## src/rtl/ms_rr_arbiter.sv

```systemverilog
// rtl/ms_rr_arbiter.sv - round-robin arbiter sharing one blocking slave port among masters
module ms_rr_arbiter #(
    parameter int NUM_REQ = 4,
    parameter int DATA_W  = 32,
    parameter int TIMEOUT = 15,
    localparam int IDX_W  = $clog2(NUM_REQ)
) (
    input  logic                        clk,
    input  logic                        rst,
    input  logic [NUM_REQ-1:0]          m_sync,
    input  logic [NUM_REQ*DATA_W-1:0]   m_data,
    output logic [NUM_REQ-1:0]          m_notify,
    output logic [NUM_REQ-1:0]          m_err,
    output logic                        s_notify,
    output logic [DATA_W-1:0]           s_data,
    input  logic                        s_sync,
    output logic [IDX_W-1:0]            grant_id,
    output logic                        busy
);

    // Timer only needs to count 0..TIMEOUT-1; with TIMEOUT=0 it stays parked at 0.
    localparam int TMR_W = (TIMEOUT > 1) ? $clog2(TIMEOUT) : 1;
    localparam logic [TMR_W-1:0] TMR_LAST = TMR_W'((TIMEOUT > 0) ? (TIMEOUT - 1) : 0);
    localparam logic [IDX_W-1:0] IDX_LAST = IDX_W'(NUM_REQ - 1);

    typedef enum logic {
        ST_IDLE  = 1'b0,
        ST_OFFER = 1'b1
    } state_t;

    state_t                 state_q, state_d;
    logic [IDX_W-1:0]       rr_ptr_q, rr_ptr_d;
    logic [TMR_W-1:0]       timer_q, timer_d;
    logic [DATA_W-1:0]      s_data_q, s_data_d;
    logic [IDX_W-1:0]       grant_q, grant_d;
    logic [NUM_REQ-1:0]     m_notify_q, m_notify_d;
    logic [NUM_REQ-1:0]     m_err_q, m_err_d;

    logic [NUM_REQ-1:0]     eligible;
    logic [2*NUM_REQ-1:0]   rotated;
    logic                   found;
    logic [IDX_W-1:0]       winner;
    logic [DATA_W-1:0]      win_data;
    logic [IDX_W-1:0]       next_ptr;

    // A master that is being pulsed this cycle still holds its sync, so it is masked out.
    assign eligible = m_sync & ~(m_notify_q | m_err_q);

    // Rotating the doubled request vector puts rr_ptr at bit 0, so the first set bit wins.
    assign rotated  = {eligible, eligible} >> rr_ptr_q;

    // The served master drops to lowest priority by moving the pointer just past it.
    assign next_ptr = (grant_q == IDX_LAST) ? '0 : grant_q + IDX_W'(1);

    // Round-robin search for the winner and selection of its payload slice.
    always_comb begin
        int wsum;
        found    = 1'b0;
        winner   = '0;
        win_data = '0;
        wsum     = 0;
        for (int k = 0; k < NUM_REQ; k++) begin
            if (!found && rotated[k]) begin
                found = 1'b1;
                wsum  = int'(rr_ptr_q) + k;
                if (wsum >= NUM_REQ) begin
                    wsum = wsum - NUM_REQ;
                end
                winner = IDX_W'(wsum);
            end
        end
        for (int j = 0; j < NUM_REQ; j++) begin
            if (winner == IDX_W'(j)) begin
                win_data = m_data[j*DATA_W +: DATA_W];
            end
        end
    end

    // Next-state logic: grant in IDLE, wait for accept or timeout in OFFER.
    always_comb begin
        state_d    = state_q;
        rr_ptr_d   = rr_ptr_q;
        timer_d    = timer_q;
        s_data_d   = s_data_q;
        grant_d    = grant_q;
        m_notify_d = '0;
        m_err_d    = '0;

        case (state_q)
            ST_IDLE: begin
                if (found) begin
                    s_data_d = win_data;
                    grant_d  = winner;
                    timer_d  = '0;
                    state_d  = ST_OFFER;
                end
            end
            ST_OFFER: begin
                if (s_sync) begin
                    m_notify_d[grant_q] = 1'b1;
                    rr_ptr_d            = next_ptr;
                    state_d             = ST_IDLE;
                end else if ((TIMEOUT != 0) && (timer_q == TMR_LAST)) begin
                    m_err_d[grant_q] = 1'b1;
                    rr_ptr_d         = next_ptr;
                    state_d          = ST_IDLE;
                end else if (timer_q != TMR_LAST) begin
                    timer_d = timer_q + TMR_W'(1);
                end
            end
            default: begin
                state_d = ST_IDLE;
            end
        endcase
    end

    // State and output registers; reset abandons any transfer in flight silently.
    always_ff @(posedge clk) begin
        if (rst) begin
            state_q    <= ST_IDLE;
            rr_ptr_q   <= '0;
            timer_q    <= '0;
            s_data_q   <= '0;
            grant_q    <= '0;
            m_notify_q <= '0;
            m_err_q    <= '0;
        end else begin
            state_q    <= state_d;
            rr_ptr_q   <= rr_ptr_d;
            timer_q    <= timer_d;
            s_data_q   <= s_data_d;
            grant_q    <= grant_d;
            m_notify_q <= m_notify_d;
            m_err_q    <= m_err_d;
        end
    end

    assign s_notify = (state_q == ST_OFFER);
    assign busy     = (state_q == ST_OFFER);
    assign s_data   = s_data_q;
    assign grant_id = grant_q;
    assign m_notify = m_notify_q;
    assign m_err    = m_err_q;

endmodule

```

## config.mk

```make
export PLATFORM = asap7
export DESIGN_NAME = ms_rr_arbiter
export DESIGN_NICKNAME = d
export VERILOG_FILES = /design/src/rtl/ms_rr_arbiter.sv
export SDC_FILE = /design/constraint.sdc
export NUM_CORES = 1
export LEC_CHECK = 0
export BUFFER_PORTS_ARGS = -buffer_cell BUFx2_ASAP7_75t_R
export CAP_MARGIN = 5
export CORE_ASPECT_RATIO = 1.1
export CORE_MARGIN = 1.5
export CORE_UTILIZATION = 48
export CORNER = TC
export DETAILED_ROUTE_END_ITERATION = 16
export PLACE_DENSITY_LB_ADDON = 0.2
export SLEW_MARGIN = 10
export SYNTH_ARGS = -nofsm -noshare
export SYNTH_HDL_FRONTEND = slang
export SYNTH_SLANG_ARGS = --single-unit
```

## constraint.sdc

```tcl
# times in ps, capacitances in fF
create_clock -name clk -period 340 [get_ports clk]
set_clock_uncertainty 20 [all_clocks]
set_input_delay 34 -clock clk [delete_from_list [all_inputs] [get_ports clk]]
set_output_delay 34 -clock clk [all_outputs]
set_load 5 [all_outputs]
```

# Word-level counts from Yosys, hierarchy flattened
# Cells that the tools add are included.
dict set report totals {
  elab_cells 83
  latchBits 0
  ramBits 0
  output_inout_bits 44
  inputBits 135
  reg_bits 49
  n_memories 0
  romBits 0
}
dict set report op_classes {
  shifts 1
  n_lt_le_gt_ge 6
  muxes 30
  n_eq_ne 10
  n_reduce_logical 14
  div_mod_pow 0
  n_addsub 9
  bitwise_logic 6
  mul 0
}
# op n
set ops {}
lappend ops {{32-bit 2-to-1 mux} 4}
lappend ops {{2-bit 2-to-1 mux} 11}
lappend ops {{4-bit 2-to-1 mux} 4}
lappend ops {{3-bit >= comparator (second input constant)} 3}
lappend ops {{1-bit 2-to-1 mux} 8}
lappend ops {{4-bit one-hot mux with 2 select lines} 1}
lappend ops {{8-bit by 2-bit >> shifter with 4-bit output} 1}
lappend ops {{2-bit by 1-bit subtractor with 2-bit output (second input constant)} 4}
lappend ops {{2-bit by 2-bit adder with 3-bit output (second input constant)} 2}
lappend ops {{2-bit == test (second input constant)} 3}
lappend ops {{2-bit != test (second input constant)} 3}
lappend ops {{4-bit by 1-bit adder with 4-bit output (second input constant)} 1}
lappend ops {{4-bit AND} 1}
lappend ops {{4-bit == test (second input constant)} 1}
lappend ops {{1-bit logical AND} 4}
lappend ops {{4-bit != test (second input constant)} 1}
lappend ops {{4-bit inverter} 1}
lappend ops {{4-bit bitwise OR} 1}
lappend ops {{2-bit AND reduction} 2}
lappend ops {{4-bit AND reduction} 1}
lappend ops {{4-bit OR reduction} 1}
lappend ops {{2-bit by 1-bit adder with 3-bit output (second input constant)} 1}
lappend ops {{2-bit by 3-bit >= comparator with 1-bit output (second input constant)} 1}
lappend ops {{1-bit zero test} 3}
lappend ops {{11 further kinds} 13}

# Depth between registers and ports, before layout
# Gate-level depths: netlist (run 1).
dict set report logic_depth {
  word_depth 19
  ltp_mapped 8
  mapped_depth_nobuf 6
}

# Worst setup path before layout (run 1)
# OpenSTA, ideal clock, no wires.
dict set report synth_path {
  path_kind {flip-flop to flip-flop}
  startpoint {register m_notify_q[0] (netlist: m_notify[0])}
  endpoint {register s_data_q[28] (netlist: s_data[28])}
  synth_period_minus_slack_ps 318.0
  setup_slack_ps 22.0
  arrival_ps 277.9
  required_ps 299.9
  path_buffers 2
  path_stages_with_launch 8
  setup_ps 20.1
  path_cell_list {DFFHQNx1 > AND3x1 > OR4x2 > BUFx2 > NAND2x1 > BUFx2 > AO221x2 > OA211x2}
}
dict set report synth_via {
  elab_chain_len 19
  word_cells_on_any_way 27
  classes_between {eq/ne: 3; shift: 1; mux: 12; bitwise: 3; reduce/logical: 8}
}
# element line
set synth_lines {}
lappend synth_lines {{start, declared} 36} ;# logic [NUM_REQ-1:0] m_notify_q, m_notify_d;
lappend synth_lines {{start signal, assigned} 133} ;# m_notify_q <= m_notify_d;
lappend synth_lines {{4-bit bitwise OR *} 47} ;# assign eligible = m_sync & ~(m_notify_q | m_err_q);
lappend synth_lines {{4-bit inverter *} 47}
lappend synth_lines {{4-bit AND *} 47}
lappend synth_lines {{8-bit by 2-bit >> shifter with 4-bit output *} 50} ;# assign rotated = {eligible, eligible} >> rr_ptr_q;
lappend synth_lines {{1-bit 2-to-1 mux} 63} ;# if (!found && rotated[k]) begin
lappend synth_lines {{1-bit zero test} 63}
lappend synth_lines {{1-bit logical AND} 63}
lappend synth_lines {{1-bit 2-to-1 mux} 63}
lappend synth_lines {{1-bit zero test} 63}
lappend synth_lines {{1-bit logical AND} 63}
lappend synth_lines {{1-bit 2-to-1 mux} 63}
lappend synth_lines {{1-bit zero test} 63}
lappend synth_lines {{1-bit logical AND} 63}
lappend synth_lines {{2-bit 2-to-1 mux} 63}
lappend synth_lines {{2-bit zero test} 73} ;# if (winner == IDX_W'(j)) begin
lappend synth_lines {{32-bit 2-to-1 mux (4 in series)} 73}
lappend synth_lines {{end signal, assigned} 131} ;# s_data_q <= s_data_d;
lappend synth_lines {{end, declared} 34} ;# logic [DATA_W-1:0] s_data_q, s_data_d;
# Every way passes the cells marked *; elsewhere a longest branch is shown, timed or not.
# A chain may end at the register's enable or synchronous reset.

# Final worst setup path (run 1)
dict set report layout_path {
  startpoint {register rr_ptr_q[1]}
  endpoint {register s_data_q[11] (netlist: s_data[11])}
}
dict set report layout_via {
  elab_chain_len 16
  word_cells_on_any_way 39
  classes_between {add/sub: 7; order compare: 4; eq/ne: 3; shift: 1; mux: 16; reduce/logical: 8}
}
# element line
set layout_lines {}
lappend layout_lines {{start, declared} 32} ;# logic [IDX_W-1:0] rr_ptr_q, rr_ptr_d;
lappend layout_lines {{start signal, assigned} 129} ;# rr_ptr_q <= rr_ptr_d;
lappend layout_lines {{branches (longest 16 deep; another with 2-bit by 1-bit adder with 3-bit output)} n/a}
# Parallel ways; which one is timed is not known.

==> results of run 1 <==
[worst max-delay path, delay by kind of cell (launching register included)]
family	cells	cell delay, ps
and+or+nand+nor	2	68
AOI/OAI and AO/OA	4	102
buffers and inverters	1	40
DFF	1	82
[timing repair]
action | 4_1_cts | 5_1_grt
setup buffers | 0 | 1
setup endpoints to repair | 0 | 26
gates resized for setup | 0 | 0
hold buffers | 7 | 24
endpoints found under the hold margin | 12 | 17
[final timing paths]
path	startpoint	endpoint	slack (ps)
worst max-delay path	rr_ptr_q[1]	s_data[11]	11
worst min-delay path	m_data[13]	s_data[13]	2
worst max register to register	rr_ptr_q[1]	s_data[11]	11
worst min register to register	timer_q[3]	timer_q[3]	49
[metal layers]
metal,vias up,share of wire,track usage
M1,1779,-,-
M2,2255,0.30,0.180
M3,404,0.45,0.194
M4,103,0.17,0.0755
M5,0,0.077,0.0478
M6,0,0,0
M7,-,0,0
[cells in the mapped netlist, drive strengths merged]
| master | instances | area share |
|---|---|---|
| AND4 | 5 | 0.011 |
| AOI221 | 1 | 0.0044 |
| AND5 | 3 | 0.0076 |
| OA21 | 34 | 0.075 |
| AO221 | 33 | 0.11 |
| AND2 | 70 | 0.13 |
| BUF | 29 | 0.053 |
| AO32 | 1 | 0.0025 |
| AOI211 | 1 | 0.0038 |
| NAND3 | 5 | 0.017 |
| OR3 | 6 | 0.011 |
| OA211 | 38 | 0.096 |
| NOR2 | 7 | 0.013 |
| OR4 | 1 | 0.0025 |
| AND3 | 6 | 0.012 |
| XNOR2 | 1 | 0.0035 |
| AO21 | 38 | 0.072 |
| INV | 52 | 0.049 |
| DFFHQN | 49 | 0.31 |
| OAI21 | 3 | 0.0076 |
| NAND2 | 4 | 0.0076 |
[state kept, by name, summed over array words and instances (netlist names)]
name and cells:
busy 1, grant_id 2, m_err 4, m_notify 4
rr_ptr_q 2, s_data 32, timer_q 4
[per-stage QoR]
stage	instance area (um^2)	hold WS (ps)
floorplan	46.2	9.69
detailed placement	60.3	34.8
global placement	60.3	34.5
CTS	61.5	0.0704
finish	63.4	1.91
global route	63.4	0.338
[area by class of cell]
class	count	share of cell area
clock buffers	6	0.00690
clock inverters	2	0.00276
inverters	52	0.0359
multi-input cells	257	0.430
flip-flops and latches	49	0.226
well taps	74	0.0341
repair buffers	224	0.265
[cells by family after synthesis]
kind of cell | Yosys count | share of synthesized area
xor gates and xnor gates | 1 | 0.00347
AOI/OAI and AO/OA | 149 | 0.368
and+or+nand+nor | 107 | 0.218
buffers and inverters | 81 | 0.102
DFF | 49 | 0.309
[power groups by stage]
stage	sequential, mW	clock, mW	combinational, mW
after floorplan	0.206	0	0.169
after global placement	0.207	0	0.224
after detailed placement	0.207	0	0.226
after CTS	0.199	0.0801	0.227
after global routing	0.200	0.0849	0.243
final	0.199	0.0798	0.233
==> key figures, run 1 <==
Synthesis
  – Cell Area, Synth: 46.2 um^2
  – Yosys cell types: 28
  – Sequential share of the synthesized area: 0.309
  – Post-synthesis register bit count: 49
  – Syn_nets: 522
  – Syn Area/Cell: 0.120 um^2
  – Synth warnings: 1
  – Cells after synthesis: 387

Finish
  – Share of cells above drive strength 1: 0.656
  – Multi-input logic area: 27.2 um^2
  – NumNets Final: 724
  – Most frequent cells in the layout: 215 x BUFx2, 68 x AND2x2, 52 x INVx1
  – Commonest non-fill, non-tap cell in the layout: BUFx2
  – Reg area: 14.3 um^2
  – Fin util: 0.679
  – Ant. Diodes: 0
  – Fillers: around 530
  – Non-filler cells, final: 664
  – Syn-to-layout area delta: 37.0%

Pwr
  – Switching Share: 0.343
  – Static Leak: 54.5 nW
  – Seq pwr share: 0.389
  – Proportion of power drawn by the clock network: 0.156
  – VDD IR max: around 2.1 mV
  – Switch Pwr: about 0.18 mW
  – Int Pwr: 0.336 mW
  – PD cells: between 8000 and 9000 mW/mm^2
  – Total Power: 0.512 mW
  – Comb pwr share: 0.455

Timing
  – Period Utilization, post-route: 0.968
  – Setup ws final: 10.9 ps
  – Setup violators final: 0
  – Final hold vios: 0
  – Pin slew with the least headroom to its limit: roughly 100 ps
  – RSZ-0062 raised after global routing: no
  – Slew Limit Fails: 0
  – Sum Neg Setup Slack: 0 ps
  – Fmax: just over 3000 MHz
  – Min cycle time layout: 329 ps
  – Rel. slew slack: 0.674

Clock network
  – CTS tree: done
  – Clk Tree Root Cell: BUFx2
  – Clk pin slew, worst setup/hold paths: 49 ps
  – H-tree depth: 2
  – CTS Buf Count: 5
  – Clock sinks: 49
  – Clk Latency, worst-skew pair: 60 ps
  – Max clock buf depth: 2

Run
  – Max-cap violations: 0

Route
  – Vias post-DR: 4541
  – M4 WL: 241 um
  – Final ANT Viol Nets: 0
  – Post-DR vias/cell: 6.84
  – DRC: 0
  – M2 Routed Length: 425 um
  – DR WL/cell: 2.14 um
  – Starting DRC count in detailed routing: 206
  – DRT Wirelength: 1.42 mm
  – M3 Routed Length: 645 um
  – DR pass1 iterations: 4

Setup path
  – Cell Chain, Critical Path: AND4x1, AO21x1, AO221x2, BUFx3, AND2x2, OA21x2, OA211x2
  – Slowest Stage Delay on Critical Path: 82 ps
  – Req. time, crit path: 367 ps
  – CP endpoint kind: register
  – CP arrival: 356 ps
  – Worst Path Max Fanout: 22
  – Type of origin of the critical path: register
  – R2R cell count: 7
  – Slowest cell on crit path: DFFHQNx1
  – Kind of critical path: reg -> reg

Placement
  – PortBufs: roughly 180
  – Detail Placement HPWL: 1.10 mm
  – RePlAce Congestion: 0.561
  – Dpl cells: 624
  – Worst slack at placement: approximately 17 ps

Floorplanning
  – Core area: 93.3 um^2
  – Initial core utilization: 0.496
  – DIE AREA: 164 um^2
  – Die width: 12.4 um
  – Die outline height: 13.3 um
  – Row Count: 37
  – Boundary Pins: ~180

Global route
  – Total gr overflow: 0
  – Largest net degree at the start of global routing: 37
  – First-pass GRT wire length: 2.12 mm
  – Vias in the first global route: 4308
  – GRT Total Usage: 0.101

Outcome
  – Status: completed

Min path
  – Worst hold path class: in -> reg
  – Hold Path Stages: 3
Note: power is estimated with default switching activity, not from simulation.
==> inputs of run 2 (changes only) <==
ABC_AREA = 1   (was not set)
CORE_UTILIZATION = 52   (was 48)
==> run 2 against run 1 <==
The flow now finishes with violations (negative setup slack). Non-clock buffer count up 162. Synthesized area rose by 36%. Die area rose by 19%. Global-route usage increased by 2.0 points. Core utilization up 12 points. Critical path type unchanged.
==> key figures, run 2 <==
Setup path
  – Cell Chain, Critical Path: BUFx6f, INVx8, OAI21x1, AOI21x1, INVx2, BUFx3, NOR2x2, NOR2x2, BUFx3, AOI21x1, BUFx6f, NAND2x1, NAND2x1, NOR2x1, AOI21x1 (was AND4x1, AO21x1, AO221x2, BUFx3, AND2x2, OA21x2, OA211x2)
  – CP endpoint kind: register (unchanged)
  – Most Frequent Cell on Critical Path: AOI21x1
  – Worst Path Max Fanout: 7 (was 22)
  – Type of origin of the critical path: register (unchanged)
  – Kind of critical path: reg -> reg (unchanged)
  – Req. time, crit path: 368 ps (was 367 ps)
  – CP arrival: 403 ps (was 356 ps)
  – Slowest Stage Delay on Critical Path: 56 ps (was 82 ps)
  – Slowest cell on crit path: DFFHQNx1 (unchanged)

Finish
  – Ant. Diodes: 0 (unchanged)
  – Max reg flops: 32 (unchanged)
  – Commonest non-fill, non-tap cell in the layout: BUFx2 (unchanged)
  – Most frequent cells in the layout: 323 x BUFx2, 126 x INVx1, 70 x AOI21x1 (was 215 x BUFx2, 68 x AND2x2, 52 x INVx1)
  – Syn-to-layout area delta: 51.1% (was 37.0%)
  – Fin util: 0.802 (was 0.679)
  – NumNets Final: 1043 (was 724)
  – Non-filler cells, final: 993 (was 664)
  – Share of cells above drive strength 1: 0.496 (was 0.656)

Synthesis
  – Synth top cells by count: 127 x INVx1, 70 x AOI21x1, 64 x NOR3x1, 49 x DFFHQNx1, 40 x NOR2x1 (was 68 x AND2x2, 52 x INVx1, 49 x DFFHQNx1, 38 x AO21x1, 38 x OA211x2)
  – Synth warnings: 1 (unchanged)
  – Synth area leaders: DFFHQNx1 23%, NOR3x1 16%, AOI21x1 13%, INVx1 8.9%, NOR2x1 5.6% (was DFFHQNx1 31%, AND2x2 13%, OA211x2 9.6%, AO221x1 7.6%, OA21x2 7.5%)
  – Yosys cell types: 29 (was 28)
  – Ys async rst share: 0 (unchanged)
  – Synth area leader: DFFHQNx1 (unchanged)
  – Syn Area/Cell: 0.115 um^2 (was 0.120 um^2)
  – Post-synthesis register bit count: 49 (unchanged)
  – Most used DFF post-synth: DFFHQNx1 (unchanged)
  – Cell with the most instances after synthesis: INVx1 (was AND2x2)
  – Cells after synthesis: 547 (was 387)
  – Sequential share of the synthesized area: 0.228 (was 0.309)
  – Synth top area share: 0.228 (was 0.309)
  – Cell Area, Synth: 62.7 um^2 (was 46.2 um^2)
  – Syn_nets: 682 (was 522)

Timing
  – Setup violators final: 33 (was 0)
  – Slew Limit Fails: 0 (unchanged)
  – Min cycle time layout: 374 ps (was 329 ps)
  – Pin slew with the least headroom to its limit: 92.3 ps (was 104 ps)
  – Rel. slew slack: 0.712 (was 0.674)
  – Final hold vios: 0 (unchanged)
  – Fmax: 2670 MHz (was 3040 MHz)
  – Setup ws final: -34.3 ps (was 10.9 ps)
  – RSZ-0062 raised after global routing: yes (was no)
  – Period Utilization, post-route: 1.10 (was 0.968)

Route
  – M2 Routed Length: 540 um (was 425 um)
  – M4 WL: 217 um (was 241 um)
  – DR pass1 iterations: 4 (unchanged)
  – Post-DR vias/cell: 6.28 (was 6.84)
  – M3 Routed Length: 1.01 mm (was 645 um)
  – DR WL/cell: 1.97 um (was 2.14 um)
  – DRC: 0 (unchanged)
  – Final ANT Viol Nets: 0 (unchanged)
  – Starting DRC count in detailed routing: 93 (was 206)
  – DRT Wirelength: 1.96 mm (was 1.42 mm)
  – Vias post-DR: 6236 (was 4541)

Global route
  – GRT Total Usage: 0.120 (was 0.101)
  – Total gr overflow: 0 (unchanged)
  – First-pass GRT wire length: 3.03 mm (was 2.12 mm)
  – Vias in the first global route: 6501 (was 4308)
  – Largest net degree at the start of global routing: 33 (was 37)

Clock network
  – Clk Tree Root Cell: BUFx4 (was BUFx2)
  – Clk pin slew, worst setup/hold paths: 28 ps (was 49 ps)
  – Clk Latency, worst-skew pair: 60 ps (about the same)
  – Max clock buf depth: 2 (unchanged)
  – Clock sinks: 49 (unchanged)
  – CTS tree: done (unchanged)
  – CTS Buf Count: 5 (unchanged)
  – H-tree depth: 2 (unchanged)

Pwr
  – Total Power: 0.813 mW (was 0.512 mW)
  – VDD IR max: 4.92 mV (was 2.11 mV)
  – PD cells: 8570 mW/mm^2 (was 8080 mW/mm^2)
  – Static Leak: 76.9 nW (was 54.5 nW)

Placement
  – PortBufs: 178 (unchanged)
  – Detail Placement HPWL: 1.36 mm (was 1.10 mm)
  – RePlAce Congestion: 0.543 (was 0.561)
  – Worst slack at placement: -33.6 ps (was 17.0 ps)
  – Dpl cells: 836 (was 624)

Floorplanning
  – Die outline height: 14.5 um (was 13.3 um)
  – DIE AREA: 196 um^2 (was 164 um^2)
  – Die width: 13.5 um (was 12.4 um)
  – Core area: 118 um^2 (was 93.3 um^2)
  – Row Count: 42 (was 37)
  – Boundary Pins: 179 (unchanged)
  – Initial core utilization: 0.531 (was 0.496)

Outcome
  – Status: complete, but fails checks (was completed)
  – Failing checks: negative setup slack

Min path
  – Worst hold path class: in -> reg (unchanged)

Run
  – Max-cap violations: 0 (unchanged)
-- run 2: changes by cell type after synthesis, sizes merged, moves of 25 or more --
cell | previous run | this run
INV | 52 | 134
AOI21 | 0 | 70
AND2 | 70 | 3
NOR3 | 0 | 64
NOR2 | 7 | 43
NAND2 | 4 | 39
OA211 | 38 | 4
AO221 | 33 | 0
OA21 | 34 | 9
-- run 2: worst paths after layout --
path | start | cells past startpoint | endpoint | slack [ps]
worst min register to register | s_data[12] | 2 | s_data[12] | 47
worst max-delay path | rr_ptr_q[0] | 15 | s_data[9] | -34
worst max register to register | rr_ptr_q[0] | 15 | s_data[9] | -34
worst min-delay path | rst | 3 | timer_q[1] | 3
-- run 2: where the power goes --
part / switching, mW / total, mW / internal (mW)
Sequential: 0.0136 / 0.217 / 0.203
Clock: 0.0588 / 0.100 / 0.0415
Combinational: 0.295 / 0.495 / 0.200
-- run 2: layout make-up --
cell class,count,area (um^2)
Multi-Input combinational cell,332,41.0
Timing Repair Buffer,386,30.0
Fill cell,515,23.4
Sequential cell,49,14.3
Inverter,134,6.17
Tap cell,84,2.45
Clock buffer,6,0.714
Clock inverter,2,0.146
-- run 2: critical path: cells and delay by family, from the launching register on --
family | cells | cell delay (ps)
compound gates | 4 | 84
simple gates | 5 | 65
flops | 1 | 56
buf+inv | 6 | 132
-- run 2: metrics by stage --
step | instance area, um^2 | TNS, ps | hold slack [ps]
after CTS | 94.4 | -878 | 0.153
final | 94.8 | -975 | 3.14
after detailed placement | 82.7 | -902 | 41.6
after global placement | 82.7 | -693 | 40.7
after floorplan | 65.7 | -989 | 22.6
after global routing | 94.8 | -1351 | 1.96
-- run 2: repair_timing --
action / in CTS / in global routing
setup buffers: 1 / 1
endpoints found under the setup margin: 33 / 35
pin swaps: 11 / 10
endpoints found under the hold margin: 36 / 0
gates resized for setup: 5 / 5
gates cloned: 1 / 2
hold buffers: 144 / 0
-- run 2: metal layers --
layer  vias to the layer above  GRT usage  part of all wire
M1                        2449          -                 -
M6                           0          0                 0
M5                           0     0.0723             0.099
M4                         165     0.0486              0.11
M3                         459      0.265              0.51
M2                        3163      0.198              0.28
M7                           -          0                 0
-- run 2: cells by family after synthesis --
group | count (synthesis) | share of synthesized area
AO/OA/AOI/OAI | 144 | 0.259
XOR/XNOR | 2 | 0.00511
buffers and inverters | 166 | 0.149
flip-flops | 49 | 0.228
AND/OR/NAND/NOR | 186 | 0.360
==> inputs of run 3 (changes only) <==
CORE_MARGIN = not set   (was 1.5)
CORE_UTILIZATION = 56   (was 52)
clock period = 470 ps   (was 340 ps; I/O delays follow)
==> run 3 against run 2 <==
The run now ends clean. Core utilization decreased by 7.2 points. Clock power shrank 28%. Non-clock buffer count fell by 165. Critical path type unchanged.
==> key figures, run 3 (synthesized netlist as in run 2, its figures left out) <==
Outcome
  – Status: completed (was complete, but fails checks)

Global route
  – Largest net degree at the start of global routing: 45 (was 33)
  – Vias in the first global route: 5430 (was 6501)
  – Total gr overflow: 0 (unchanged)
  – GRT Total Usage: 0.117 (was 0.120)
  – First-pass GRT wire length: 2.40 mm (was 3.03 mm)

Timing
  – Rel. slew slack: 0.602 (was 0.712)
  – Setup violators final: 0 (was 33)
  – Period Utilization, post-route: 0.942 (was 1.10)
  – Slew Limit Fails: 0 (unchanged)
  – Fmax: 2260 MHz (was 2670 MHz)
  – Final hold vios: 0 (unchanged)
  – Sum Neg Setup Slack: 0 ps (was -975 ps)
  – RSZ-0062 raised after global routing: no (was yes)
  – Min Hold Slack: 0.236 ps (was 3.14 ps)
  – Min cycle time layout: 443 ps (was 374 ps)
  – Setup ws final: 27.4 ps (was -34.3 ps)
  – Pin slew with the least headroom to its limit: 127 ps (was 92.3 ps)

Route
  – M3 Routed Length: 746 um (was 1.01 mm)
  – Final ANT Viol Nets: 0 (unchanged)
  – DR WL/cell: 1.82 um (was 1.97 um)
  – DRT Wirelength: 1.50 mm (was 1.96 mm)
  – DRC: 0 (unchanged)
  – Vias post-DR: 5202 (was 6236)
  – Starting DRC count in detailed routing: 100 (was 93)
  – M2 Routed Length: 474 um (was 540 um)
  – M4 WL: 155 um (was 217 um)
  – DR pass1 iterations: 3 (was 4)
  – Post-DR vias/cell: 6.31 (was 6.28)

Pwr
  – Static Leak: 59.0 nW (was 76.9 nW)
  – PD cells: 6570 mW/mm^2 (was 8570 mW/mm^2)
  – Total Power: 0.521 mW (was 0.813 mW)
  – VDD IR max: 3.18 mV (was 4.92 mV)

Placement
  – PortBufs: 178 (unchanged)
  – RePlAce Congestion: 0.585 (was 0.543)
  – Dpl cell area: 76.3 um^2 (was 82.7 um^2)
  – Dpl cells: 787 (was 836)
  – Detail Placement HPWL: 1.20 mm (was 1.36 mm)
  – Worst slack at placement: 29.8 ps (was -33.6 ps)

Finish
  – Share of cells above drive strength 1: 0.358 (was 0.496)
  – Final instance area: 79.2 um^2 (was 94.8 um^2)
  – Max reg flops: 32 (unchanged)
  – NumNets Final: 878 (was 1043)
  – Reg area: 14.3 um^2 (unchanged)
  – Most frequent cells in the layout: 207 x BUFx2, 126 x INVx1, 70 x AOI21x1 (was 323 x BUFx2, 126 x INVx1, 70 x AOI21x1)
  – Fin util: 0.731 (was 0.802)
  – Non-filler cells, final: 824 (was 993)
  – Commonest non-fill, non-tap cell in the layout: BUFx2 (unchanged)
  – Fillers: 593 (was 515)
  – Syn-to-layout area delta: 26.3% (was 51.1%)
  – Ant. Diodes: 0 (unchanged)
  – Multi-input logic area: 39.1 um^2 (was 41.0 um^2)

Setup path
  – Req. time, crit path: 506 ps (was 368 ps)
  – Worst Path Max Fanout: 22 (was 7)
  – Worst r2r dst: s_data[8] (was s_data[9])
  – Worst setup endpoint: s_data[8] (was s_data[9])
  – R2r startpoint: rr_ptr_q[0] (unchanged)
  – Type of origin of the critical path: register (unchanged)
  – Crit path launch: rr_ptr_q[0] (unchanged)
  – Kind of critical path: reg -> reg (unchanged)
  – R2r setup slk: 27 ps (was -34 ps)
  – CP arrival: 479 ps (was 403 ps)
  – R2R cell count: 11 (was 15)
  – CP endpoint kind: register (unchanged)

Clock network
  – Hold-fix buffers at CTS: 27 (was 144)
  – Clock sinks: 49 (unchanged)
  – Max clock buf depth: 2 (unchanged)
  – Setup bufs post-CTS: 0 (was 1)
  – Clk Latency, worst-skew pair: 59 ps (was 60 ps)
  – CTS tree: done (unchanged)
  – Clk pin slew, worst setup/hold paths: 29 ps (was 28 ps)
  – CTS Buf Count: 5 (unchanged)
  – Post-CTS sizing: 0 (was 5)
  – H-tree depth: 2 (unchanged)
  – Clk Tree Root Cell: BUFx4 (unchanged)

Floorplanning
  – Die outline height: 13.1 um (was 14.5 um)
  – Row Count: 40 (was 42)
  – Boundary Pins: 179 (unchanged)
  – Initial core utilization: 0.578 (was 0.531)
  – Core area: 108 um^2 (was 118 um^2)
  – DIE AREA: 158 um^2 (was 196 um^2)
  – Die width: 12.1 um (was 13.5 um)

Min path
  – Worst hold path class: in -> reg (unchanged)
  – Hold Path Stages: 4 (was 3)

Run
  – Max-cap violations: 0 (unchanged)
==> run 3: changes by cell type in the layout (fill, tap and decap cells not counted), moves of 9 or more <==
cell    delta
NOR2x2     -9
NOR3x1     +9
BUFx3     -37
BUFx6f    -10
NOR2x1     +9
NOR3x2     -9
BUFx2    -116
==> run 3: routing by layer <==
layer	share of wire	vias up	global-route usage
M5	0.080	0	0.0546
M3	0.50	319	0.253
M7	0	-	0
M2	0.32	2639	0.214
M1	-	2129	-
M4	0.10	115	0.0483
M6	0	0	0
==> run 3: how the worst min path moves through the flow <==
stage	startpoint	end	slack [ps]
after floorplan	m_data[124]	s_data[28]	36
after global placement	s_data[7]	s_data[7]	46
after detailed placement	s_data[25]	s_data[25]	46
after CTS	m_data[85]	s_data[21]	0.3
after global routing	m_data[85]	s_data[21]	0.1
final	m_data[85]	s_data[21]	0.2
==> run 3: critical path, stage by stage (launching register included) <==
cell,delay [ps]
DFFHQNx1,106
INVx8,23
OAI21x1,23
NAND2x2,18
NAND2x2,23
OAI21x1,23
NAND2x1,22
OAI21x1,33
INVx4,49
NOR2x1,55
AOI21x1,25
AOI21x1,13
==> run 3: where the power goes <==
part           switching [mW]  leakage (nW)  internal, mW  total [mW]
registers              0.0107          11.0         0.147       0.158
clock network          0.0418          1.06        0.0301      0.0718
logic                   0.186          46.9         0.105       0.291
==> run 3: area by class of cell <==
class,count,share of cell area
multi-input cells,332,0.494
repair buffers,221,0.209
flip-flops and latches,49,0.180
inverters,134,0.0769
well taps,80,0.0294
clock buffers,6,0.00902
clock inverters,2,0.00184
